This design was run with a modified .lib file in place of the original IHP SG13G2 PDK's. Gate delays, capacitances and power were changed (see the excerpt below), so these are not the results of the original IHP SG13G2. The PDK's .lef, .gds and wire RC files are unchanged.

==> src/rtl/dnn_pkg.sv <==
// rtl/dnn_pkg.sv - shared state codes and arithmetic helpers for the DNN layer sequencer
package dnn_pkg;

    localparam logic [1:0] IDLE  = 2'd0;
    localparam logic [1:0] ACCUM = 2'd1;
    localparam logic [1:0] HOLD  = 2'd2;

    function automatic int acc_width(input int in_w, input int w_w, input int n_in);
        return in_w + w_w + $clog2(n_in);
    endfunction

    function automatic logic signed [63:0] relu(input logic signed [63:0] v, input logic en);
        return (en && v < 0) ? 64'sd0 : v;
    endfunction

    // Clamp to the signed range of 'width' bits; a no-op when the value already fits.
    function automatic logic signed [63:0] sat(input logic signed [63:0] v, input int width);
        logic signed [63:0] hi;
        logic signed [63:0] lo;
        hi = (64'sd1 <<< (width - 1)) - 64'sd1;
        lo = -hi - 64'sd1;
        if (v > hi) return hi;
        if (v < lo) return lo;
        return v;
    endfunction

endpackage

==> src/rtl/dnn_layer_seq_if.sv <==
// rtl/dnn_layer_seq_if.sv - input/output stream and weight-write bus of one DNN layer
interface dnn_layer_seq_if #(
    parameter int N_IN  = 4,
    parameter int N_OUT = 4,
    parameter int IN_W  = 5,
    parameter int W_W   = 5,
    parameter int OUT_W = 12
);
    localparam int AW = $clog2(N_IN * N_OUT);

    logic                      in_valid;
    logic                      in_ready;
    logic [N_IN*IN_W-1:0]      in_data;
    logic                      relu_en;
    logic                      w_we;
    logic [AW-1:0]             w_addr;
    logic signed [W_W-1:0]     w_data;
    logic                      w_busy;
    logic                      out_valid;
    logic                      out_ready;
    logic [N_OUT*OUT_W-1:0]    out_data;

    modport master (
        output in_valid, in_data, relu_en, w_we, w_addr, w_data, out_ready,
        input  in_ready, w_busy, out_valid, out_data
    );

    modport slave (
        input  in_valid, in_data, relu_en, w_we, w_addr, w_data, out_ready,
        output in_ready, w_busy, out_valid, out_data
    );
endinterface

==> src/rtl/dnn_mac_lane.sv <==
// rtl/dnn_mac_lane.sv - one neuron: signed multiply-accumulate with ReLU and saturating output register
module dnn_mac_lane
    import dnn_pkg::*;
#(
    parameter int IN_W  = 5,
    parameter int W_W   = 5,
    parameter int ACC_W = 12,
    parameter int OUT_W = 12
) (
    input  logic                    clk,
    input  logic                    rst_n,
    input  logic                    clr,
    input  logic                    en,
    input  logic                    ld,
    input  logic                    relu_en,
    input  logic signed [IN_W-1:0]  x,
    input  logic signed [W_W-1:0]   w,
    output logic signed [OUT_W-1:0] y
);
    localparam int PW = IN_W + W_W;

    logic signed [PW-1:0]    prod;
    logic signed [ACC_W-1:0] acc;
    logic signed [ACC_W-1:0] sum;
    logic signed [63:0]      wide;

    assign prod = x * w;
    assign sum  = acc + {{(ACC_W - PW){prod[PW-1]}}, prod};
    assign wide = {{(64 - ACC_W){sum[ACC_W-1]}}, sum};

    // The output register takes the final sum directly, so the last product never waits in acc.
    always_ff @(posedge clk or negedge rst_n) begin
        if (!rst_n) begin
            acc <= '0;
            y   <= '0;
        end else begin
            if (clr) begin
                acc <= '0;
            end else if (en) begin
                acc <= sum;
            end
            if (ld) begin
                y <= OUT_W'(sat(relu(wide, relu_en), OUT_W));
            end
        end
    end

endmodule

==> src/rtl/dnn_layer_seq.sv <==
// rtl/dnn_layer_seq.sv - time-multiplexed fully-connected layer with writable weights and stream handshakes
module dnn_layer_seq
    import dnn_pkg::*;
#(
    parameter int N_IN  = 4,
    parameter int N_OUT = 4,
    parameter int IN_W  = 5,
    parameter int W_W   = 5,
    parameter int OUT_W = 12
) (
    input  logic           clk,
    input  logic           rst_n,
    dnn_layer_seq_if.slave bus
);
    localparam int ACC_W = acc_width(IN_W, W_W, N_IN);
    localparam int NW    = N_IN * N_OUT;
    localparam int AW    = $clog2(NW);
    localparam int IDXW  = $clog2(N_IN);

    logic [1:0]              state;
    logic [IDXW-1:0]         idx;
    logic [N_IN*IN_W-1:0]    x_lat;
    logic                    relu_lat;
    logic                    out_valid_q;
    logic                    accept;
    logic                    last;
    logic signed [W_W-1:0]   w_mem [NW];
    logic signed [IN_W-1:0]  x_cur;
    logic signed [W_W-1:0]   w_cur [N_OUT];
    logic signed [OUT_W-1:0] lane_y [N_OUT];
    logic [N_OUT*OUT_W-1:0]  out_flat;

    // HOLD passes out_ready straight through so a consumer pop and a new vector share one edge.
    assign bus.in_ready  = (state == IDLE) || (state == HOLD && bus.out_ready);
    assign bus.w_busy    = (state == ACCUM);
    assign bus.out_valid = out_valid_q;
    assign bus.out_data  = out_flat;
    assign accept        = bus.in_valid && bus.in_ready;
    assign last          = (state == ACCUM) && (idx == IDXW'(N_IN - 1));

    always_ff @(posedge clk or negedge rst_n) begin
        if (!rst_n) begin
            state       <= IDLE;
            idx         <= '0;
            x_lat       <= '0;
            relu_lat    <= 1'b0;
            out_valid_q <= 1'b0;
        end else if (accept) begin
            x_lat       <= bus.in_data;
            relu_lat    <= bus.relu_en;
            idx         <= '0;
            out_valid_q <= 1'b0;
            state       <= ACCUM;
        end else begin
            case (state)
                ACCUM: begin
                    if (last) begin
                        state       <= HOLD;
                        out_valid_q <= 1'b1;
                    end else begin
                        idx <= idx + 1'b1;
                    end
                end
                HOLD: begin
                    if (bus.out_ready) begin
                        out_valid_q <= 1'b0;
                        state       <= IDLE;
                    end
                end
                default: ;
            endcase
        end
    end

    // Out-of-range addresses match no entry and fall through untouched.
    always_ff @(posedge clk or negedge rst_n) begin
        if (!rst_n) begin
            for (int k = 0; k < NW; k++) w_mem[k] <= '0;
        end else if (bus.w_we && state != ACCUM) begin
            for (int k = 0; k < NW; k++) begin
                if (bus.w_addr == AW'(k)) w_mem[k] <= bus.w_data;
            end
        end
    end

    always_comb begin
        x_cur = '0;
        for (int i = 0; i < N_IN; i++) begin
            if (idx == IDXW'(i)) x_cur = x_lat[i*IN_W +: IN_W];
        end
        for (int j = 0; j < N_OUT; j++) begin
            w_cur[j] = '0;
            for (int i = 0; i < N_IN; i++) begin
                if (idx == IDXW'(i)) w_cur[j] = w_mem[i*N_OUT + j];
            end
        end
    end

    always_comb begin
        out_flat = '0;
        for (int j = 0; j < N_OUT; j++) out_flat[j*OUT_W +: OUT_W] = lane_y[j];
    end

    for (genvar j = 0; j < N_OUT; j++) begin : g_lane
        dnn_mac_lane #(
            .IN_W (IN_W),
            .W_W  (W_W),
            .ACC_W(ACC_W),
            .OUT_W(OUT_W)
        ) u_lane (
            .clk    (clk),
            .rst_n  (rst_n),
            .clr    (accept),
            .en     (state == ACCUM),
            .ld     (last),
            .relu_en(relu_lat),
            .x      (x_cur),
            .w      (w_cur[j]),
            .y      (lane_y[j])
        );
    end

endmodule
==> src/flat_wrapper.sv <==
// flat-port wrapper written by rule: the top's interface ports become plain ports
module dnn_layer_seq_flat import dnn_pkg::*;
#(
    parameter int N_IN  = 4,
    parameter int N_OUT = 4,
    parameter int IN_W  = 5,
    parameter int W_W   = 5,
    parameter int OUT_W = 12
)
  (clk, rst_n, bus_in_valid, bus_in_data, bus_relu_en, bus_w_we, bus_w_addr, bus_w_data, bus_out_ready, bus_in_ready, bus_w_busy, bus_out_valid, bus_out_data);
  dnn_layer_seq_if #(.N_IN(N_IN), .N_OUT(N_OUT), .IN_W(IN_W), .W_W(W_W), .OUT_W(OUT_W)) bus_i ();
  input  logic clk;
  input  logic rst_n;
  input wire logic [$bits(bus_i.in_valid)-1:0] bus_in_valid;
  input wire logic [$bits(bus_i.in_data)-1:0] bus_in_data;
  input wire logic [$bits(bus_i.relu_en)-1:0] bus_relu_en;
  input wire logic [$bits(bus_i.w_we)-1:0] bus_w_we;
  input wire logic [$bits(bus_i.w_addr)-1:0] bus_w_addr;
  input wire logic [$bits(bus_i.w_data)-1:0] bus_w_data;
  input wire logic [$bits(bus_i.out_ready)-1:0] bus_out_ready;
  output wire logic [$bits(bus_i.in_ready)-1:0] bus_in_ready;
  output wire logic [$bits(bus_i.w_busy)-1:0] bus_w_busy;
  output wire logic [$bits(bus_i.out_valid)-1:0] bus_out_valid;
  output wire logic [$bits(bus_i.out_data)-1:0] bus_out_data;
  assign bus_i.in_valid = bus_in_valid;
  assign bus_i.in_data = bus_in_data;
  assign bus_i.relu_en = bus_relu_en;
  assign bus_i.w_we = bus_w_we;
  assign bus_i.w_addr = bus_w_addr;
  assign bus_i.w_data = bus_w_data;
  assign bus_i.out_ready = bus_out_ready;
  assign bus_in_ready = bus_i.in_ready;
  assign bus_w_busy = bus_i.w_busy;
  assign bus_out_valid = bus_i.out_valid;
  assign bus_out_data = bus_i.out_data;
  dnn_layer_seq #(.N_IN(N_IN), .N_OUT(N_OUT), .IN_W(IN_W), .W_W(W_W), .OUT_W(OUT_W)) u_core (.clk(clk), .rst_n(rst_n), .bus(bus_i));
endmodule
==> config.mk <==
export PLATFORM = ihp-sg13g2
export DESIGN_NAME = dnn_layer_seq_flat
export DESIGN_NICKNAME = d
export VERILOG_FILES = /design/src/rtl/dnn_pkg.sv /design/src/rtl/dnn_layer_seq_if.sv /design/src/rtl/dnn_mac_lane.sv /design/src/rtl/dnn_layer_seq.sv /design/src/flat_wrapper.sv
export SDC_FILE = /design/constraint.sdc
export NUM_CORES = 1
export LEC_CHECK = 0
export ABC_CLOCK_PERIOD_IN_PS = 16200
export BUFFER_PORTS_ARGS = -buffer_cell sg13g2_buf_2
export CORE_MARGIN = 24
export CORE_UTILIZATION = 60
export DETAILED_ROUTE_END_ITERATION = 10
export LIB_FILES = /design/modified/sg13g2_stdcell_typ_1p20V_25C.lib
export MAX_ROUTING_LAYER = Metal4
export PLACE_DENSITY = 0.9
export SLEW_MARGIN = 40
export SYNTH_ARGS = -nofsm -noshare
export SYNTH_HDL_FRONTEND = slang
export SYNTH_HIERARCHICAL = 1
export SYNTH_SLANG_ARGS = --single-unit
==> constraint.sdc <==
create_clock -name clk -period 16.2 [get_ports clk]
set_input_delay 1.62 -clock clk [delete_from_list [all_inputs] [get_ports clk]]
set_output_delay 1.62 -clock clk [all_outputs]
set_load 0.1 [all_outputs]
==> ihp-sg13g2_excerpts/config.mk <==
# Some lines of ihp-sg13g2/config.mk
# A value set with ?= is a default, which the design's own settings replace.
export DONT_USE_CELLS += \
sg13g2_lgcp_1 \
sg13g2_sighold \
sg13g2_slgcp_1 \
sg13g2_dfrbp_2
export IO_PLACER_V ?= Metal2
export IO_PLACER_H ?= Metal3
export CORE_MARGIN ?= 17.5
export PLACE_DENSITY ?= 0.65
export MIN_ROUTING_LAYER    ?= Metal2
export MAX_ROUTING_LAYER    ?= Metal5
==> ihp-sg13g2_excerpts/tech.lef <==
# Some lines of ihp-sg13g2/lef/sg13g2_tech.lef
LAYER Metal2
  TYPE ROUTING ;
  DIRECTION VERTICAL ;
  PITCH 0.48 ;
  WIDTH 0.20 ;
END Metal2
LAYER Metal3
  TYPE ROUTING ;
  DIRECTION HORIZONTAL ;
  PITCH 0.42 ;
  WIDTH 0.20 ;
END Metal3
LAYER Metal4
  TYPE ROUTING ;
  DIRECTION VERTICAL ;
  PITCH 0.48 ;
  WIDTH 0.20 ;
END Metal4
LAYER Metal5
  TYPE ROUTING ;
  DIRECTION HORIZONTAL ;
  PITCH 0.42 ;
  WIDTH 0.20 ;
END Metal5
# Some lines of ihp-sg13g2/lef/sg13g2_stdcell.lef
SITE CoreSite
  CLASS CORE ;
  SIZE 0.48 BY 3.78 ;
END CoreSite
==> ihp-sg13g2_excerpts/setRC.tcl <==
# Some lines of ihp-sg13g2/setRC.tcl
# Resistance in kohm and capacitance in pF, per um of wire. Final timing uses extracted values instead.
set_layer_rc -layer Metal2 -resistance 2.53519E-03 -capacitance 1.69121E-04
set_layer_rc -layer Metal3 -resistance 1.54329E-03 -capacitance 1.82832E-04
set_layer_rc -layer Metal4 -resistance 6.31424E-04 -capacitance 1.66454E-04
set_layer_rc -layer Metal5 -resistance 6.84051E-04 -capacitance 8.57431E-05
set_wire_rc -signal -resistance 2.07259E-03 -capacitance 1.73072E-04
set_wire_rc -clock -resistance 2.48603E-03 -capacitance 1.44812E-04
==> ihp-sg13g2_excerpts/modified/cells.lib <==
/* Modified .lib (not the original IHP SG13G2 values) */
/* An excerpt, not the whole library; the values are the modified ones that the flow read. It holds,
   for a selection of cell families, the type with the most instances after synthesis of the first
   run. It also covers part of the worst setup path after layout of the first run. Delay tables are
   given for some arcs of that path, cut to the rows and columns near its slews and loads. Of an
   arc's conditions, only those that set its delay on the path are kept. Further tables are
   examples, with their first few index points only. Other cells, attributes and tables are omitted.
   */
/* /design/modified/sg13g2_stdcell_typ_1p20V_25C.lib (modified) */
library (sg13g2_stdcell_typ_1p20V_25C) {
  delay_model : table_lookup;
  capacitive_load_unit (1,pf);
  leakage_power_unit : "1pW";
  time_unit : "1ns";
  voltage_unit : "1V";
  input_threshold_pct_fall : 50;
  input_threshold_pct_rise : 50;
  nom_voltage : 1.2;
  output_threshold_pct_fall : 50;
  output_threshold_pct_rise : 50;
  slew_lower_threshold_pct_fall : 20;
  slew_lower_threshold_pct_rise : 20;
  slew_upper_threshold_pct_fall : 80;
  slew_upper_threshold_pct_rise : 80;
  power_lut_template (POWER_7x7ds1) {
    variable_1 : input_transition_time;
    variable_2 : total_output_net_capacitance;
  }
  lu_table_template (TIMING_DELAY_7x7ds1) {
    variable_1 : input_net_transition;
    variable_2 : total_output_net_capacitance;
  }
  power_lut_template (passive_POWER_7x1ds1) {
    variable_1 : input_transition_time;
  }
  cell (sg13g2_a21o_2) {
    area : 14.5152;
    pin (X) {
      direction : "output";
      function : "((A1*A2)+B1)";
      timing () {
        related_pin : "A2";
        timing_sense : positive_unate;
        timing_type : combinational;
        when : "!B1";
        cell_fall (TIMING_DELAY_7x7ds1) {
          index_1 ("0.174, 0.3294, 0.6408");
          index_2 ("0.001, 0.0468, 0.078");
          values ( \
            "0.3311, 0.474441, 0.543134", \
            "0.40157, 0.550727, 0.620161", \
            "0.503241, 0.664804, 0.736552" \
          );
        }
      }
    }
    pin (A1) {
      direction : "input";
      capacitance : 0.00211607;
      rise_capacitance : 0.00209119;
      fall_capacitance : 0.00214097;
    }
    pin (A2) {
      direction : "input";
      capacitance : 0.00211144;
      rise_capacitance : 0.0021312;
      fall_capacitance : 0.00209168;
    }
    pin (B1) {
      direction : "input";
      capacitance : 0.00200643;
      rise_capacitance : 0.00204055;
      fall_capacitance : 0.00197231;
    }
  }
  cell (sg13g2_a21oi_1) {
    area : 9.072;
    cell_leakage_power : 164.847;
    pin (Y) {
      direction : "output";
      function : "!((A1*A2)+B1)";
    }
    pin (A1) {
      direction : "input";
      capacitance : 0.00220016;
      rise_capacitance : 0.00217972;
      fall_capacitance : 0.0022206;
    }
    pin (A2) {
      direction : "input";
      capacitance : 0.00222613;
      rise_capacitance : 0.00225995;
      fall_capacitance : 0.00219231;
    }
    pin (B1) {
      direction : "input";
      capacitance : 0.00210115;
      rise_capacitance : 0.00215262;
      fall_capacitance : 0.00204969;
    }
  }
  cell (sg13g2_and3_1) {
    area : 12.7008;
    cell_leakage_power : 190.661;
    pin (X) {
      direction : "output";
      function : "(A*B*C)";
    }
    pin (A) {
      direction : "input";
      capacitance : 0.00233286;
      rise_capacitance : 0.00232631;
      fall_capacitance : 0.0023394;
    }
    pin (B) {
      direction : "input";
      capacitance : 0.00231326;
      rise_capacitance : 0.00235201;
      fall_capacitance : 0.00227451;
    }
    pin (C) {
      direction : "input";
      capacitance : 0.00232068;
      rise_capacitance : 0.00237048;
      fall_capacitance : 0.00227088;
    }
  }
  cell (sg13g2_and4_1) {
    area : 14.5152;
    pin (X) {
      direction : "output";
      function : "(A*B*C*D)";
      timing () {
        related_pin : "D";
        timing_sense : positive_unate;
        timing_type : combinational;
        cell_rise (TIMING_DELAY_7x7ds1) {
          index_1 ("0.174, 0.3294");
          index_2 ("0.001, 0.0234, 0.039");
          values ( \
            "0.325494, 0.47129, 0.549813", \
            "0.380093, 0.530579, 0.610481" \
          );
        }
      }
    }
    pin (A) {
      direction : "input";
      capacitance : 0.00218019;
      rise_capacitance : 0.00216789;
      fall_capacitance : 0.00219249;
    }
    pin (B) {
      direction : "input";
      capacitance : 0.00229613;
      rise_capacitance : 0.00232784;
      fall_capacitance : 0.00226441;
    }
    pin (C) {
      direction : "input";
      capacitance : 0.00229189;
      rise_capacitance : 0.00233217;
      fall_capacitance : 0.00225162;
    }
    pin (D) {
      direction : "input";
      capacitance : 0.00229922;
      rise_capacitance : 0.00234818;
      fall_capacitance : 0.00225025;
    }
  }
  cell (sg13g2_buf_1) {
    area : 7.2576;
    cell_leakage_power : 163.269;
    pin (X) {
      direction : "output";
      function : "A";
      timing () {
        related_pin : "A";
        timing_sense : positive_unate;
        timing_type : combinational;
        cell_rise (TIMING_DELAY_7x7ds1) {
          index_1 ("0.174, 0.3294, 0.6408, 1.263");
          index_2 ("0.001, 0.0234, 0.039, 0.0648, 0.108");
          values ( \
            "0.178515, 0.29374, 0.36867, 0.4924, 0.699097", \
            "0.228602, 0.348651, 0.42344, 0.546611, 0.753066", \
            "0.295936, 0.428294, 0.502441, 0.625456, 0.831144", \
            "0.386589, 0.542096, 0.616109, 0.738141, 0.944108" \
          );
        }
      }
    }
    pin (A) {
      direction : "input";
      capacitance : 0.00226339;
      rise_capacitance : 0.00229273;
      fall_capacitance : 0.00223405;
    }
  }
  cell (sg13g2_dfrbpq_1) {
    area : 48.9888;
    cell_leakage_power : 648.355;
    pin (Q) {
      direction : "output";
      function : "IQ";
      timing () {
        related_pin : "CLK";
        timing_sense : non_unate;
        timing_type : rising_edge;
        cell_rise (TIMING_DELAY_7x7ds1) {
          index_1 ("0.0186, 0.0966");
          index_2 ("0.0648, 0.108, 0.18");
          values ( \
            "0.40409, 0.547541, 0.786553", \
            "0.449575, 0.59312, 0.832285" \
          );
        }
      }
    }
    pin (CLK) {
      direction : "input";
      capacitance : 0.00285277;
      rise_capacitance : 0.00305843;
      fall_capacitance : 0.00261283;
      internal_power () {
        rise_power (passive_POWER_7x1ds1) {
          index_1 ("0.0186, 0.0966, 0.174");
          values ( \
            "0.0161283, 0.0155643, 0.0156029" \
          );
        }
      }
    }
    pin (D) {
      direction : "input";
      capacitance : 0.00146221;
      rise_capacitance : 0.00145182;
      fall_capacitance : 0.00147261;
    }
    pin (RESET_B) {
      direction : "input";
      capacitance : 0.00523926;
      rise_capacitance : 0.00524949;
      fall_capacitance : 0.00523073;
    }
    ff (IQ,IQN) {
      clear : "RESET_B'";
      clocked_on : "CLK";
      next_state : "D";
    }
  }
  cell (sg13g2_inv_1) {
    area : 5.4432;
    cell_leakage_power : 65.5233;
    pin (Y) {
      direction : "output";
      function : "!(A)";
      timing () {
        related_pin : "A";
        timing_sense : negative_unate;
        timing_type : combinational;
        cell_rise (TIMING_DELAY_7x7ds1) {
          index_1 ("0.0186, 0.0966");
          index_2 ("0.001, 0.0234, 0.039");
          values ( \
            "0.0390729, 0.161304, 0.24346", \
            "0.0756835, 0.24202, 0.32745" \
          );
        }
      }
    }
    pin (A) {
      direction : "input";
      capacitance : 0.00255203;
      rise_capacitance : 0.00259809;
      fall_capacitance : 0.00250598;
    }
  }
  cell (sg13g2_mux2_1) {
    area : 18.144;
    cell_leakage_power : 285.753;
    pin (X) {
      direction : "output";
      function : "(!S*A0)+(S*A1)";
      internal_power () {
        related_pin : "S";
        rise_power (POWER_7x7ds1) {
          index_1 ("0.0186, 0.0966, 0.174");
          index_2 ("0.001, 0.0234");
          values ( \
            "0.0151582, 0.0157938", \
            "0.0150057, 0.015609", \
            "0.0149536, 0.0154387" \
          );
        }
      }
    }
    pin (A0) {
      direction : "input";
      capacitance : 0.00258591;
      rise_capacitance : 0.0026254;
      fall_capacitance : 0.00254641;
    }
    pin (A1) {
      direction : "input";
      capacitance : 0.00268269;
      rise_capacitance : 0.00272202;
      fall_capacitance : 0.00264336;
    }
    pin (S) {
      direction : "input";
      capacitance : 0.00469679;
      rise_capacitance : 0.00473983;
      fall_capacitance : 0.00465375;
    }
  }
  cell (sg13g2_mux4_1) {
    area : 38.1024;
    pin (X) {
      direction : "output";
      function : "(A0*(!S0*!S1))+(A1*(S0*!S1))+(A2*(!S0*S1))+(A3*(S0*S1))";
      timing () {
        related_pin : "S0";
        timing_sense : positive_unate;
        timing_type : combinational;
        when : "(!A2 * A3 * S1)";
        cell_rise (TIMING_DELAY_7x7ds1) {
          index_1 ("0.3294, 0.6408");
          index_2 ("0.0234, 0.039, 0.0648");
          values ( \
            "0.609429, 0.696954, 0.837074", \
            "0.746018, 0.835918, 0.976332" \
          );
        }
      }
    }
    pin (A0) {
      direction : "input";
      capacitance : 0.00258763;
      rise_capacitance : 0.00262807;
      fall_capacitance : 0.0025472;
    }
    pin (A1) {
      direction : "input";
      capacitance : 0.00256656;
      rise_capacitance : 0.00260451;
      fall_capacitance : 0.00252861;
    }
    pin (A2) {
      direction : "input";
      capacitance : 0.00258638;
      rise_capacitance : 0.0026252;
      fall_capacitance : 0.00254755;
    }
    pin (A3) {
      direction : "input";
      capacitance : 0.00264381;
      rise_capacitance : 0.00268155;
      fall_capacitance : 0.00260606;
    }
    pin (S0) {
      direction : "input";
      capacitance : 0.00767137;
      rise_capacitance : 0.00914251;
      fall_capacitance : 0.00620022;
    }
    pin (S1) {
      direction : "input";
      capacitance : 0.00466679;
      rise_capacitance : 0.00471817;
      fall_capacitance : 0.0046154;
    }
  }
  cell (sg13g2_nand2_1) {
    area : 7.2576;
    cell_leakage_power : 164.116;
    pin (Y) {
      direction : "output";
      function : "!(A*B)";
      timing () {
        related_pin : "A";
        timing_sense : negative_unate;
        timing_type : combinational;
        cell_fall (TIMING_DELAY_7x7ds1) {
          index_1 ("0.174, 0.3294");
          index_2 ("0.001, 0.0234, 0.039");
          values ( \
            "0.101948, 0.311857, 0.418795", \
            "0.129168, 0.39859, 0.524043" \
          );
        }
      }
    }
    pin (A) {
      direction : "input";
      capacitance : 0.00308795;
      rise_capacitance : 0.00313257;
      fall_capacitance : 0.00304332;
    }
    pin (B) {
      direction : "input";
      capacitance : 0.00318659;
      rise_capacitance : 0.00331275;
      fall_capacitance : 0.00306041;
    }
  }
  cell (sg13g2_nor2_1) {
    area : 7.2576;
    cell_leakage_power : 126.873;
    pin (Y) {
      direction : "output";
      function : "!(A+B)";
    }
    pin (A) {
      direction : "input";
      capacitance : 0.00231092;
      rise_capacitance : 0.00228926;
      fall_capacitance : 0.00233258;
    }
    pin (B) {
      direction : "input";
      capacitance : 0.00221849;
      rise_capacitance : 0.00227451;
      fall_capacitance : 0.00216246;
    }
  }
  cell (sg13g2_nor3_2) {
    area : 16.3296;
    pin (Y) {
      direction : "output";
      function : "!(A+B+C)";
      timing () {
        related_pin : "A";
        timing_sense : negative_unate;
        timing_type : combinational;
        cell_rise (TIMING_DELAY_7x7ds1) {
          index_1 ("0.0966, 0.174, 0.3294, 0.6408");
          index_2 ("0.001, 0.0468, 0.078");
          values ( \
            "0.0996349, 0.316965, 0.461668", \
            "0.115264, 0.339788, 0.484534", \
            "0.13496, 0.380943, 0.528046", \
            "0.156581, 0.449581, 0.607677" \
          );
        }
      }
    }
    pin (A) {
      direction : "input";
      capacitance : 0.00437736;
      rise_capacitance : 0.00432737;
      fall_capacitance : 0.00442736;
    }
    pin (B) {
      direction : "input";
      capacitance : 0.00437137;
      rise_capacitance : 0.00437011;
      fall_capacitance : 0.00437261;
    }
    pin (C) {
      direction : "input";
      capacitance : 0.00423461;
      rise_capacitance : 0.00436479;
      fall_capacitance : 0.00410441;
    }
  }
  cell (sg13g2_o21ai_1) {
    area : 9.072;
    cell_leakage_power : 140.57;
    pin (Y) {
      direction : "output";
      function : "!((A1+A2)*B1)";
      timing () {
        related_pin : "A1";
        timing_sense : negative_unate;
        timing_type : combinational;
        cell_fall (TIMING_DELAY_7x7ds1) {
          index_1 ("0.174, 0.3294");
          index_2 ("0.001, 0.0234");
          values ( \
            "0.148312, 0.340392", \
            "0.183925, 0.420006" \
          );
        }
      }
    }
    pin (A1) {
      direction : "input";
      capacitance : 0.00333783;
      rise_capacitance : 0.00342954;
      fall_capacitance : 0.00324613;
    }
    pin (A2) {
      direction : "input";
      capacitance : 0.00330719;
      rise_capacitance : 0.00349226;
      fall_capacitance : 0.00312212;
    }
    pin (B1) {
      direction : "input";
      capacitance : 0.00317753;
      rise_capacitance : 0.00326662;
      fall_capacitance : 0.00308844;
    }
  }
  cell (sg13g2_or2_1) {
    area : 9.072;
    cell_leakage_power : 166.598;
    pin (X) {
      direction : "output";
      function : "(A+B)";
      timing () {
        related_pin : "A";
        timing_sense : positive_unate;
        timing_type : combinational;
        cell_rise (TIMING_DELAY_7x7ds1) {
          index_1 ("0.0186, 0.0966, 0.174");
          index_2 ("0.001, 0.0234, 0.039");
          values ( \
            "0.0631307, 0.137022, 0.185667", \
            "0.104754, 0.179231, 0.227936", \
            "0.131597, 0.207048, 0.255706" \
          );
        }
      }
    }
    pin (A) {
      direction : "input";
      capacitance : 0.00251812;
      rise_capacitance : 0.00250849;
      fall_capacitance : 0.00252775;
    }
    pin (B) {
      direction : "input";
      capacitance : 0.00234306;
      rise_capacitance : 0.00239594;
      fall_capacitance : 0.00229018;
    }
  }
  cell (sg13g2_xnor2_1) {
    area : 14.5152;
    cell_leakage_power : 379.796;
    pin (Y) {
      direction : "output";
      function : "!(A^B)";
      timing () {
        related_pin : "A";
        timing_sense : non_unate;
        timing_type : combinational;
        cell_rise (TIMING_DELAY_7x7ds1) {
          index_1 ("0.174, 0.3294, 0.6408, 1.263");
          index_2 ("0.001, 0.0234, 0.039");
          values ( \
            "0.145599, 0.362159, 0.496041", \
            "0.179164, 0.434403, 0.576884", \
            "0.221491, 0.550505, 0.715212", \
            "0.273558, 0.716549, 0.922665" \
          );
        }
      }
      internal_power () {
        related_pin : "B";
        rise_power (POWER_7x7ds1) {
          index_1 ("0.0186, 0.0966, 0.174");
          index_2 ("0.001, 0.0234");
          values ( \
            "0.012807, 0.0127538", \
            "0.0122641, 0.0125179", \
            "0.0122731, 0.0125404" \
          );
        }
      }
    }
    pin (A) {
      direction : "input";
      capacitance : 0.00567801;
      rise_capacitance : 0.00571153;
      fall_capacitance : 0.00564449;
    }
    pin (B) {
      direction : "input";
      capacitance : 0.00513919;
      rise_capacitance : 0.00516071;
      fall_capacitance : 0.00511768;
    }
  }
}
The following results are with the modified .lib, not the original.
=== The excerpt's cells in the synthesized netlist of the first run ===
{| class="wikitable"
|+ Cells by type
! cell type !! number !! total area (µm²)
|-
| dfrbpq_1 || 201 || 9846.7
|-
| nor2_1 || 195 || 1415.2
|-
| nand2_1 || 183 || 1328.1
|-
| a21oi_1 || 169 || 1533.2
|-
| mux2_1 || 137 || 2485.7
|-
| xnor2_1 || 136 || 1974.1
|-
| o21ai_1 || 125 || 1134.0
|-
| buf_1 || 61 || 442.7
|-
| inv_1 || 56 || 304.8
|-
| and3_1 || 33 || 419.1
|-
| or2_1 || 32 || 290.3
|-
| mux4_1 || 25 || 952.6
|-
| and4_1 || 16 || 232.2
|-
| nor3_2 || 10 || 163.3
|-
| a21o_2 || 4 || 58.1
|-
| other types (26) || 718 || 8753.3
|-
| total || 2101 || 31333.5
|}

=== Cell delays on the worst setup path of the routed design of the first run ===
Extracted parasitics: loads include the wires, and delays are computed at the effective capacitance, not at the whole load.

* Kind: register to register
* Launch clock arrival: 0.5788 ns

{| class="wikitable"
|+ Arcs
! cell type !! timing arc !! edge in and out !! input wire delay (ns) !! input transition (ns) !! output load (pF) !! cell delay (ns) !! arrival at the output (ns)
|-
| dfrbpq_1 || CLK to Q || rise to rise || 0.0000 || 0.0513 || 0.0763 || 0.4606 || 1.0395
|-
| buf_1 || A to X || rise to rise || 0.0016 || 0.3742 || 0.0816 || 0.6378 || 1.6788
|-
| mux4_1 || S0 to X || rise to rise || 0.0007 || 0.5770 || 0.0350 || 0.7837 || 2.4632
|-
| buf_1 || A to X || rise to rise || 0.0004 || 0.3089 || 0.0377 || 0.4096 || 2.8732
|-
| buf_1 || A to X || rise to rise || 0.0006 || 0.2748 || 0.0351 || 0.3851 || 3.2588
|-
| buf_1 || A to X || rise to rise || 0.0003 || 0.2568 || 0.0387 || 0.3960 || 3.6552
|-
| nand2_1 || A to Y || rise to fall || 0.0003 || 0.2812 || 0.0116 || 0.2398 || 3.8953
|-
| xor2_1 || B to X || fall to rise || 0.0000 || 0.1874 || 0.0339 || 0.4532 || 4.3486
|-
| xnor2_1 || A to Y || rise to rise || 0.0004 || 0.4420 || 0.0203 || 0.4377 || 4.7867
|-
| xnor2_1 || B to Y || rise to rise || 0.0001 || 0.3544 || 0.0192 || 0.4128 || 5.1996
|-
| xnor2_1 || A to Y || rise to fall || 0.0002 || 0.3619 || 0.0108 || 0.2793 || 5.4790
|-
| a221oi_1 || A2 to Y || fall to rise || 0.0001 || 0.1715 || 0.0043 || 0.3620 || 5.8412
|-
| and4_1 || D to X || rise to rise || 0.0000 || 0.2387 || 0.0078 || 0.3928 || 6.2341
|-
| o21ai_1 || A2 to Y || rise to fall || 0.0001 || 0.1006 || 0.0109 || 0.1824 || 6.4165
|-
| a221oi_1 || A2 to Y || fall to rise || 0.0001 || 0.1723 || 0.0075 || 0.4151 || 6.8317
|-
| o21ai_1 || A1 to Y || rise to fall || 0.0001 || 0.3041 || 0.0160 || 0.3310 || 7.1628
|-
| a21o_2 || A2 to X || fall to fall || 0.0002 || 0.2356 || 0.0076 || 0.3800 || 7.5430
|-
| nand4_1 || B to Y || fall to rise || 0.0001 || 0.0731 || 0.0111 || 0.1311 || 7.6741
|-
| a21oi_1 || A1 to Y || rise to fall || 0.0001 || 0.1830 || 0.0096 || 0.2499 || 7.9242
|-
| nor3_2 || A to Y || fall to rise || 0.0001 || 0.1854 || 0.0307 || 0.2631 || 8.1874
|-
| buf_1 || A to X || rise to rise || 0.0001 || 0.2429 || 0.0370 || 0.3830 || 8.5705
|-
| a21oi_1 || B1 to Y || rise to fall || 0.0005 || 0.2701 || 0.0022 || 0.1295 || 8.7004
|}

* Arrival time: 8.7004 ns
* Required time: 16.6084 ns
* Path slack: 7.9079 ns

The following results are with the modified .lib, not the original.
==> results of run 1 <==
## cell type report
cell class	count	area, sq um
Multi-Input combinational cell	1683	19000
Fill cell	2462	18300
Timing Repair Buffer	262	2060
Clock buffer	35	1440
Inverter	57	323
Sequential cell	201	9850
## state kept, by name, indices dropped and copies added, names as in the netlist
name and cells:
u_core/x_lat 20, u_core/state 2, u_core/g_lane.u_lane/y 48, u_core/g_lane.u_lane/acc 48, u_core/w_mem 80, u_core/idx 2, u_core/relu_lat 1
## per-layer routing
| layer | share of wire | wire (um) | up-vias | track usage |
|---|---|---|---|---|
| Metal4 | 0.076 | 4710 | 0 | 0.00521 |
| Metal2 | 0.53 | 33000 | 7368 | 0.279 |
| Metal3 | 0.39 | 24200 | 798 | 0.143 |
| Metal5 | 0 | 0 | - | - |
| Metal1 | - | - | 7821 | - |
## cells in the mapped netlist, types with 56 or more instances
library cell / number / area share
inv_1: 56 / 0.0097
buf_1: 61 / 0.014
xor2_1: 60 / 0.028
nor2b_1: 58 / 0.017
nand2_1: 183 / 0.042
a21o_1: 73 / 0.030
xnor2_1: 136 / 0.063
nand2b_1: 59 / 0.017
dfrbpq_1: 201 / 0.31
o21ai_1: 125 / 0.036
a21oi_1: 169 / 0.049
mux2_1: 137 / 0.079
nor2_1: 195 / 0.045
a221oi_1: 57 / 0.026
## cell families (layout without fill, tap and decap cells)
logic type,count (synthesis),count (layout),share of synthesized area
flops,201,201,0.314
compound gates,468,468,0.158
xor+xnor,196,196,0.0908
buf+inv,217,354,0.0799
simple gates,857,857,0.248
mux,162,162,0.110
## tightest hold or removal path, stage by stage, from the launching register on
cell	delay (ps)
dfrbpq_1	230
xnor2_1	110
nor2_1	40
## metrics by stage
stage,setup slack (ps),std cells
after detailed placement,8120,2203
final,7910,2238
after floorplan,10510,2101
after global placement,8410,2203
after global routing,7070,2238
after CTS,8080,2238
## worst max-delay path by stage
stage | startpoint | endpoint | slack (ps) | cells past startpoint
2_1_floorplan | u_core/idx[1]$_DFFE_PN0P_ | u_core/g_lane[0].u_lane/y[0]$_DFFE_PN0P_ | 10510 | 22
3_3_place_gp | u_core/idx[0]$_DFFE_PN0P_ | u_core/g_lane[1].u_lane/y[10]$_DFFE_PN0P_ | 8410 | 21
3_5_place_dp | u_core/idx[0]$_DFFE_PN0P_ | u_core/g_lane[1].u_lane/y[10]$_DFFE_PN0P_ | 8120 | 21
4_1_cts | u_core/idx[0]$_DFFE_PN0P_ | u_core/g_lane[1].u_lane/y[10]$_DFFE_PN0P_ | 8080 | 21
5_1_grt | u_core/idx[0]$_DFFE_PN0P_ | u_core/g_lane[1].u_lane/y[10]$_DFFE_PN0P_ | 7070 | 21
6_report | u_core/idx[0]$_DFFE_PN0P_ | u_core/g_lane[1].u_lane/y[10]$_DFFE_PN0P_ | 7910 | 21
==> results.toml, run 1 <==
[run_status]
outcome = "complete, no violations"

[logic_synthesis]
ys.flop_type = "dfrbpq_1"
synth_warnings = 8
ys_seq_area_frac = 0.314
avgSynthCellArea_sq_um = 14.9
synth_area_sq_um = 31300
synth_cell_types = 41
syn_inst = 2101
synthesis.nets = 2136
synth.ff_latch_count = 201

[clock_network]
cts_tree = "built"
htree_levels = 2
cts-resized-gates = 0
clk_latency_ps = 590
hold_buffers = 0
clk_path_buf_depth = 3
cts_buffers = 31
cts-root-buf = "buf_8"
clk_pin_slew_ps = 50
cts_sinks = 201
cts_setup_buffers = 0

[worst_setup_path]
worstSetupPathType = "reg2reg"
critPathLaunchType = "register"
arrival_ps = 8700
r2r_start = "u_core/idx[0]$_DFFE_PN0P_"
worst-path-buf-inv = 5
r2r-end = "u_core/g_lane[1].u_lane/y[10]$_DFFE_PN0P_"
rr_worst_depth = 21
crit_fanout = 8
slowest_stage = "mux4_1"
end_kind = "register"
crit_path_frequent_cell = "buf_1"
critPathRequiredTime_ps = 16610
cp_top_family = "buffers and inverters"
rrSetupSlack_ps = 7910
crit_path_cell_trace = "buf_1, mux4_1, buf_1, buf_1, buf_1, nand2_1, xor2_1, xnor2_1, xnor2_1, xnor2_1, a221oi_1, and4_1, o21ai_1, a221oi_1, o21ai_1, a21o_2, nand4_1, a21oi_1, nor3_2, buf_1, a21oi_1"
cpPeakStageDelay_ps = 780

[grt]
grt_pass1_vias = 15034
grt_antenna_before_repair = 0
grt_max_degree = 9
grt.total_usage = 0.142
grt_pass1_wl_um = 98100
overflow = 0

[timing]
fmax_mhz = 121
slew_headroom = 0.703
hold_viol = 0
finalSetupTns_ps = 0
rsz0062_at_grt = "false"
post-route-period-util = 0.512
drv_fanout = 0
period_minus_slack_ps = 8290
worstMarginPinSlew_ps = 745
clock_skew_ps = 19.0
finalSetupViolations = 0
whs_ps = 414
drv_slew = 0

[cells_and_area]
antenna_cells = 0
nNetsFinal = 2271
final_common_cell = "dfrbpq_1"
finalInstanceArea_sq_um = 32700
layout_common_cells = "dfrbpq_1 (201), nor2_1 (195), nand2_1 (183), buf_1 (177), a21oi_1 (169)"
drive_above_1_share = 0.0867
fin_util = 0.641
syn_to_final_growth_pct = 4.21

[place]
place_congestion = 0.642
hpwl_um = 48600
port_buffers = 85
post_dp_cell_area_sq_um = 31200

[die]
coreArea_sq_um = 51000
rows = 59
io_pins = 86
die_height_um = 277
initial_core_util = 0.615
n_tap_cell = 0
dieArea_sq_um = 76500
die_width_um = 277

[detailed_routing]
via_per_inst = 7.14
route.detailed.drc = 0
firstDrtPassIters = 5
vias = 15987
drt_iter0_drc = 1296
ant_nets = 0
drt-total-wl_um = 61900
wl_per_cell_um = 27.7

[min_path]
min_to = "u_core/g_lane[3].u_lane/acc[11]$_DFFE_PN0P_"
min_from = "u_core/g_lane[3].u_lane/acc[11]$_DFFE_PN0P_"
hp-class = "reg2reg"
min_delay_path_depth = 2

[flow_run]
max_cap_violations = 0
Power of run 1 is left out: the tool's default activity adds up to more than one toggle a clock period on the data nets, which glitch-free logic cannot reach.
==> run 2, diff against run 1 <==
--- a/config.mk
+++ b/config.mk
@@ -5,7 +5,7 @@
 export SDC_FILE = /design/constraint.sdc
 export NUM_CORES = 1
 export LEC_CHECK = 0
-export ABC_CLOCK_PERIOD_IN_PS = 16200
+export ABC_CLOCK_PERIOD_IN_PS = 7850
 export BUFFER_PORTS_ARGS = -buffer_cell sg13g2_buf_2
 export CORE_MARGIN = 24
 export CORE_UTILIZATION = 60
==> constraint.sdc (replaced) <==
create_clock -name clk -period 7.85 [get_ports clk]
set_input_delay 0.785 -clock clk [delete_from_list [all_inputs] [get_ports clk]]
set_output_delay 0.785 -clock clk [all_outputs]
set_load 0.1 [all_outputs]
The following results are with the modified .lib, not the original.
==> results.toml, run 2 (same netlist as run 1, synthesis figures left out) <==
[worst_setup_path]
rr_worst_depth = 21
worstSetupPathType = "reg2reg"
critPathRequiredTime_ps = 8290
crit_fanout = 8
rrSetupSlack_ps = 480
critPathLaunchType = "register"
startpoint = "u_core/idx[1]$_DFFE_PN0P_"
r2r_start = "u_core/idx[1]$_DFFE_PN0P_"
endpoint = "u_core/g_lane[0].u_lane/y[4]$_DFFE_PN0P_"
end_kind = "register"
arrival_ps = 7810
r2r-end = "u_core/g_lane[0].u_lane/y[4]$_DFFE_PN0P_"

[die]
rows = 59
n_tap_cell = 0
coreArea_sq_um = 51000
die_height_um = 277
die_width_um = 277
io_pins = 86
dieArea_sq_um = 76500
initial_core_util = 0.615

[clock_network]
clk_path_buf_depth = 3
cts_buffers = 31
clk_pin_slew_ps = 60
cts_tree = "built"
htree_levels = 2
cts_sinks = 201
cts-root-buf = "buf_8"
clk_latency_ps = 590

[timing]
finalSetupViolations = 0
post-route-period-util = 0.938
fmax_mhz = 136
clock_skew_ps = 22.0
finalSetupTns_ps = 0
hold_viol = 0
slew_headroom = 0.696
rsz0062_at_grt = "false"
period_minus_slack_ps = 7370
layout_setup_ws_ps = 485
worstMarginPinSlew_ps = 763
drv_slew = 0
drv_fanout = 0

[min_path]
hp-class = "reg2reg"
min_from = "u_core/g_lane[1].u_lane/acc[11]$_DFFE_PN0P_"
min_delay_path_depth = 2

[detailed_routing]
drt-total-wl_um = 64100
ant_nets = 0
drt_iter0_drc = 1153
firstDrtPassIters = 5
wl_per_cell_um = 28.5
routed-wl-metal3_um = 25200
metal2Wirelength_um = 33000
vias = 16310
via_per_inst = 7.24
route.detailed.drc = 0
metal4WireLength_um = 5920

[cells_and_area]
reg.largest.list = "u_core/w_mem (80), u_core/g_lane.u_lane/acc (48), u_core/g_lane.u_lane/y (48)"
syn_to_final_growth_pct = 4.60
nNetsFinal = 2285
drive_above_1_share = 0.0893
multi_input_area_sq_um = 19000
regMostFlops = "u_core/w_mem"
largest_reg_flops = 80
antenna_cells = 0
layout_common_cells = "dfrbpq_1 (201), nor2_1 (195), buf_1 (186), nand2_1 (183), a21oi_1 (169)"
final-seq-area_sq_um = 9850
fillers = 2425
final_common_cell = "dfrbpq_1"

[grt]
grt_max_degree = 9
top_usage_layer = "Metal2"
use_metal4 = 0.0142
grt_pass1_vias = 15548
use_metal2 = 0.282
use_metal3 = 0.146
grt_pass1_wl_um = 102000
grt_antenna_before_repair = 0
overflow = 0
grt.total_usage = 0.147

[run_status]
outcome = "complete, no violations"

[place]
port_buffers = 85
place_congestion = 0.635
hpwl_um = 49400
dp_slack_ps = 523

[flow_run]
max_cap_violations = 0
run 2: worst min-delay path by stage:
stage,slack [ps],end
3_5_place_dp,400,u_core/g_lane[2].u_lane/acc[11]$_DFFE_PN0P_
5_1_grt,440,u_core/g_lane[0].u_lane/acc[11]$_DFFE_PN0P_
6_report,410,u_core/g_lane[1].u_lane/acc[11]$_DFFE_PN0P_
4_1_cts,420,u_core/g_lane[2].u_lane/acc[11]$_DFFE_PN0P_
2_1_floorplan,370,u_core/g_lane[0].u_lane/acc[8]$_DFFE_PN0P_
3_3_place_gp,390,u_core/g_lane[2].u_lane/acc[11]$_DFFE_PN0P_
run 2: stage by stage:
stage | instance area, sq um | utilization | instances | hold slack (ps)
5_1_grt | 32800 | 0.643 | 2252 | 436
3_5_place_dp | 31300 | 0.614 | 2212 | 397
6_report | 32800 | 0.643 | 2252 | 415
3_3_place_gp | 31300 | 0.614 | 2212 | 390
2_1_floorplan | 31300 | - | 2101 | 372
4_1_cts | 32700 | 0.642 | 2247 | 418
run 2: layer usage:
metal | vias up | part of all wire
Metal5 | - | 0
Metal4 | 0 | 0.092
Metal3 | 939 | 0.39
Metal2 | 7521 | 0.51
Metal1 | 7850 | -
run 2: repair_timing:
action | 4_1_cts | 5_1_grt
setup endpoints to repair | 0 | 26
hold buffers | 0 | 0
setup buffers | 0 | 5
resized for setup | 0 | 4
run 2: area by class of cell:
class / instances / share of cell area
Sequential cell: 201 / 0.300
Multi-Input combinational cell: 1683 / 0.580
Timing Repair Buffer: 276 / 0.0661
Clock buffer: 35 / 0.0440
Inverter: 57 / 0.00991
run 2: critical path, cell delays in order (launching register included):
cell and delay [ps]:
dfrbpq_1 390, buf_2 390, buf_1 390, mux4_1 530, buf_1 310, buf_1 320
nand4_1 160, o21ai_1 320, a21o_1 340, a221oi_1 610, a21oi_1 430, o21ai_1 320
and4_1 360, o21ai_1 170, a221oi_1 420, o21ai_1 330, a21o_2 390, nand4_1 130
a21oi_1 230, nor3_2 200, buf_1 390, nor2_2 90
Power of run 2 is left out for the same reason.
==> run 3, diff against run 2 <==
--- a/config.mk
+++ b/config.mk
@@ -9,6 +9,7 @@
 export BUFFER_PORTS_ARGS = -buffer_cell sg13g2_buf_2
 export CORE_MARGIN = 24
 export CORE_UTILIZATION = 60
+export CTS_BUF_LIST = sg13g2_buf_4
 export DETAILED_ROUTE_END_ITERATION = 10
 export LIB_FILES = /design/modified/sg13g2_stdcell_typ_1p20V_25C.lib
 export MAX_ROUTING_LAYER = Metal4
The following results are with the modified .lib, not the original.
==> results.toml, run 3 (same netlist as run 1, synthesis figures left out) <==
[run_status]
outcome = "complete, no violations"

[cells_and_area]
regMostFlops = "u_core/w_mem"
final-seq-area_sq_um = 9850
drive_above_1_share = 0.0982
layout_common_cells = "dfrbpq_1 (201), nor2_1 (195), buf_1 (184), nand2_1 (183), a21oi_1 (169)"
reg.largest.list = "u_core/w_mem (80), u_core/g_lane.u_lane/acc (48), u_core/g_lane.u_lane/y (48)"
syn_to_final_growth_pct = 2.65
final_common_cell = "dfrbpq_1"
finalInstanceArea_sq_um = 32200
multi_input_area_sq_um = 19000
antenna_cells = 0
fillers = 2509
largest_reg_flops = 80
nNetsFinal = 2299

[place]
hpwl_um = 49400
place_congestion = 0.635
post_dp_cell_area_sq_um = 31300
port_buffers = 85
dp_slack_ps = 523

[grt]
use_metal2 = 0.280
grt_max_degree = 9
overflow = 0
use_metal4 = 0.00947
grt_pass1_vias = 15483
grt_pass1_wl_um = 99800
use_metal3 = 0.144
grt.total_usage = 0.144
top_usage_layer = "Metal2"
grt_antenna_before_repair = 0

[worst_setup_path]
critPathRequiredTime_ps = 8460
crit_path_cell_trace = "buf_1, mux4_1, buf_1, a22oi_1, o21ai_1, a21o_1, a221oi_1, a21oi_1, o21ai_1, and4_1, o21ai_1, a221oi_1, o21ai_1, a21o_2, nand4_1, a21oi_1, nor3_2, buf_1, nor2_2"
end_kind = "register"
crit_path_frequent_cell = "o21ai_1"
critPathLaunchType = "register"
r2r_start = "u_core/idx[0]$_DFFE_PN0P_"
rr_worst_depth = 19
r2r-end = "u_core/g_lane[3].u_lane/y[7]$_DFFE_PN0P_"
crit_fanout = 8
arrival_ps = 7960
worstSetupPathType = "reg2reg"
slowest_stage = "mux4_1"
cpPeakStageDelay_ps = 760
rrSetupSlack_ps = 500
startpoint = "u_core/idx[0]$_DFFE_PN0P_"

[timing]
layout_setup_ws_ps = 501
rsz0062_at_grt = "false"
worstMarginPinSlew_ps = 714
finalSetupTns_ps = 0
finalSetupViolations = 0
hold_viol = 0
slew_headroom = 0.715
period_minus_slack_ps = 7350
whs_ps = 370
drv_slew = 0
clock_skew_ps = 36.3
fmax_mhz = 136
drv_fanout = 0
post-route-period-util = 0.936

[die]
dieArea_sq_um = 76500
coreArea_sq_um = 51000
initial_core_util = 0.615
die_height_um = 277
io_pins = 86
rows = 59
n_tap_cell = 0
die_width_um = 277

[detailed_routing]
wl_per_cell_um = 27.5
route.detailed.drc = 0
drt_iter0_drc = 1158
vias = 16287
via_per_inst = 7.14
ant_nets = 0
firstDrtPassIters = 5
drt-total-wl_um = 62800

[clock_network]
cts_tree = "built"
cts_buffers = 46
cts_sinks = 201
clk_latency_ps = 750
cts-root-buf = "buf_4"
htree_levels = 3
clk_pin_slew_ps = 90
clk_path_buf_depth = 3

[min_path]
min_from = "bus_in_data[15]"
hp-class = "in2reg"
min_to = "u_core/x_lat[15]$_DFFE_PN0P_"
min_delay_path_depth = 2

[flow_run]
max_cap_violations = 0
==> run 3: critical path: cells and delay by family (launching register included) <==
kind / cells / cell delay (ps)
AO/OA/AOI/OAI: 11 / 4020
buffers and inverters: 3 / 1220
AND/OR/NAND/NOR: 4 / 830
multiplexers: 1 / 760
flip-flops: 1 / 410
==> run 3: layout make-up <==
type	count	share of cell area
inverters	57	0.0100
multi-input cells	1683	0.591
repair buffers	275	0.0672
flip-flops and latches	201	0.306
clock inverters	17	0.00355
clock buffers	49	0.0221
==> run 3: timing repair <==
action,in CTS,in global routing
setup endpoints to repair,0,26
hold buffers,0,0
resized for setup,0,4
setup buffers,0,4
==> run 3: per-layer routing <==
metal,wire length (um),up-vias
Metal5,0,-
Metal1,-,7903
Metal4,5360,0
Metal2,32600,7477
Metal3,24800,907
==> run 3: worst max-delay path by stage <==
stage	to	cells after the start
finish	u_core/g_lane[3].u_lane/y[7]$_DFFE_PN0P_	19
detailed placement	u_core/g_lane[0].u_lane/y[4]$_DFFE_PN0P_	22
global route	u_core/g_lane[0].u_lane/y[5]$_DFFE_PN0P_	22
floorplan	u_core/g_lane[0].u_lane/y[0]$_DFFE_PN0P_	22
CTS	u_core/g_lane[0].u_lane/y[5]$_DFFE_PN0P_	22
global placement	u_core/g_lane[0].u_lane/y[5]$_DFFE_PN0P_	22
==> run 3: through the flow <==
| stage | instances | utilization |
|---|---|---|
| global route | 2282 | 0.631 |
| global placement | 2212 | 0.614 |
| CTS | 2278 | 0.630 |
| finish | 2282 | 0.631 |
| detailed placement | 2212 | 0.614 |
| floorplan | 2101 | - |
Power of run 3 is left out for the same reason.
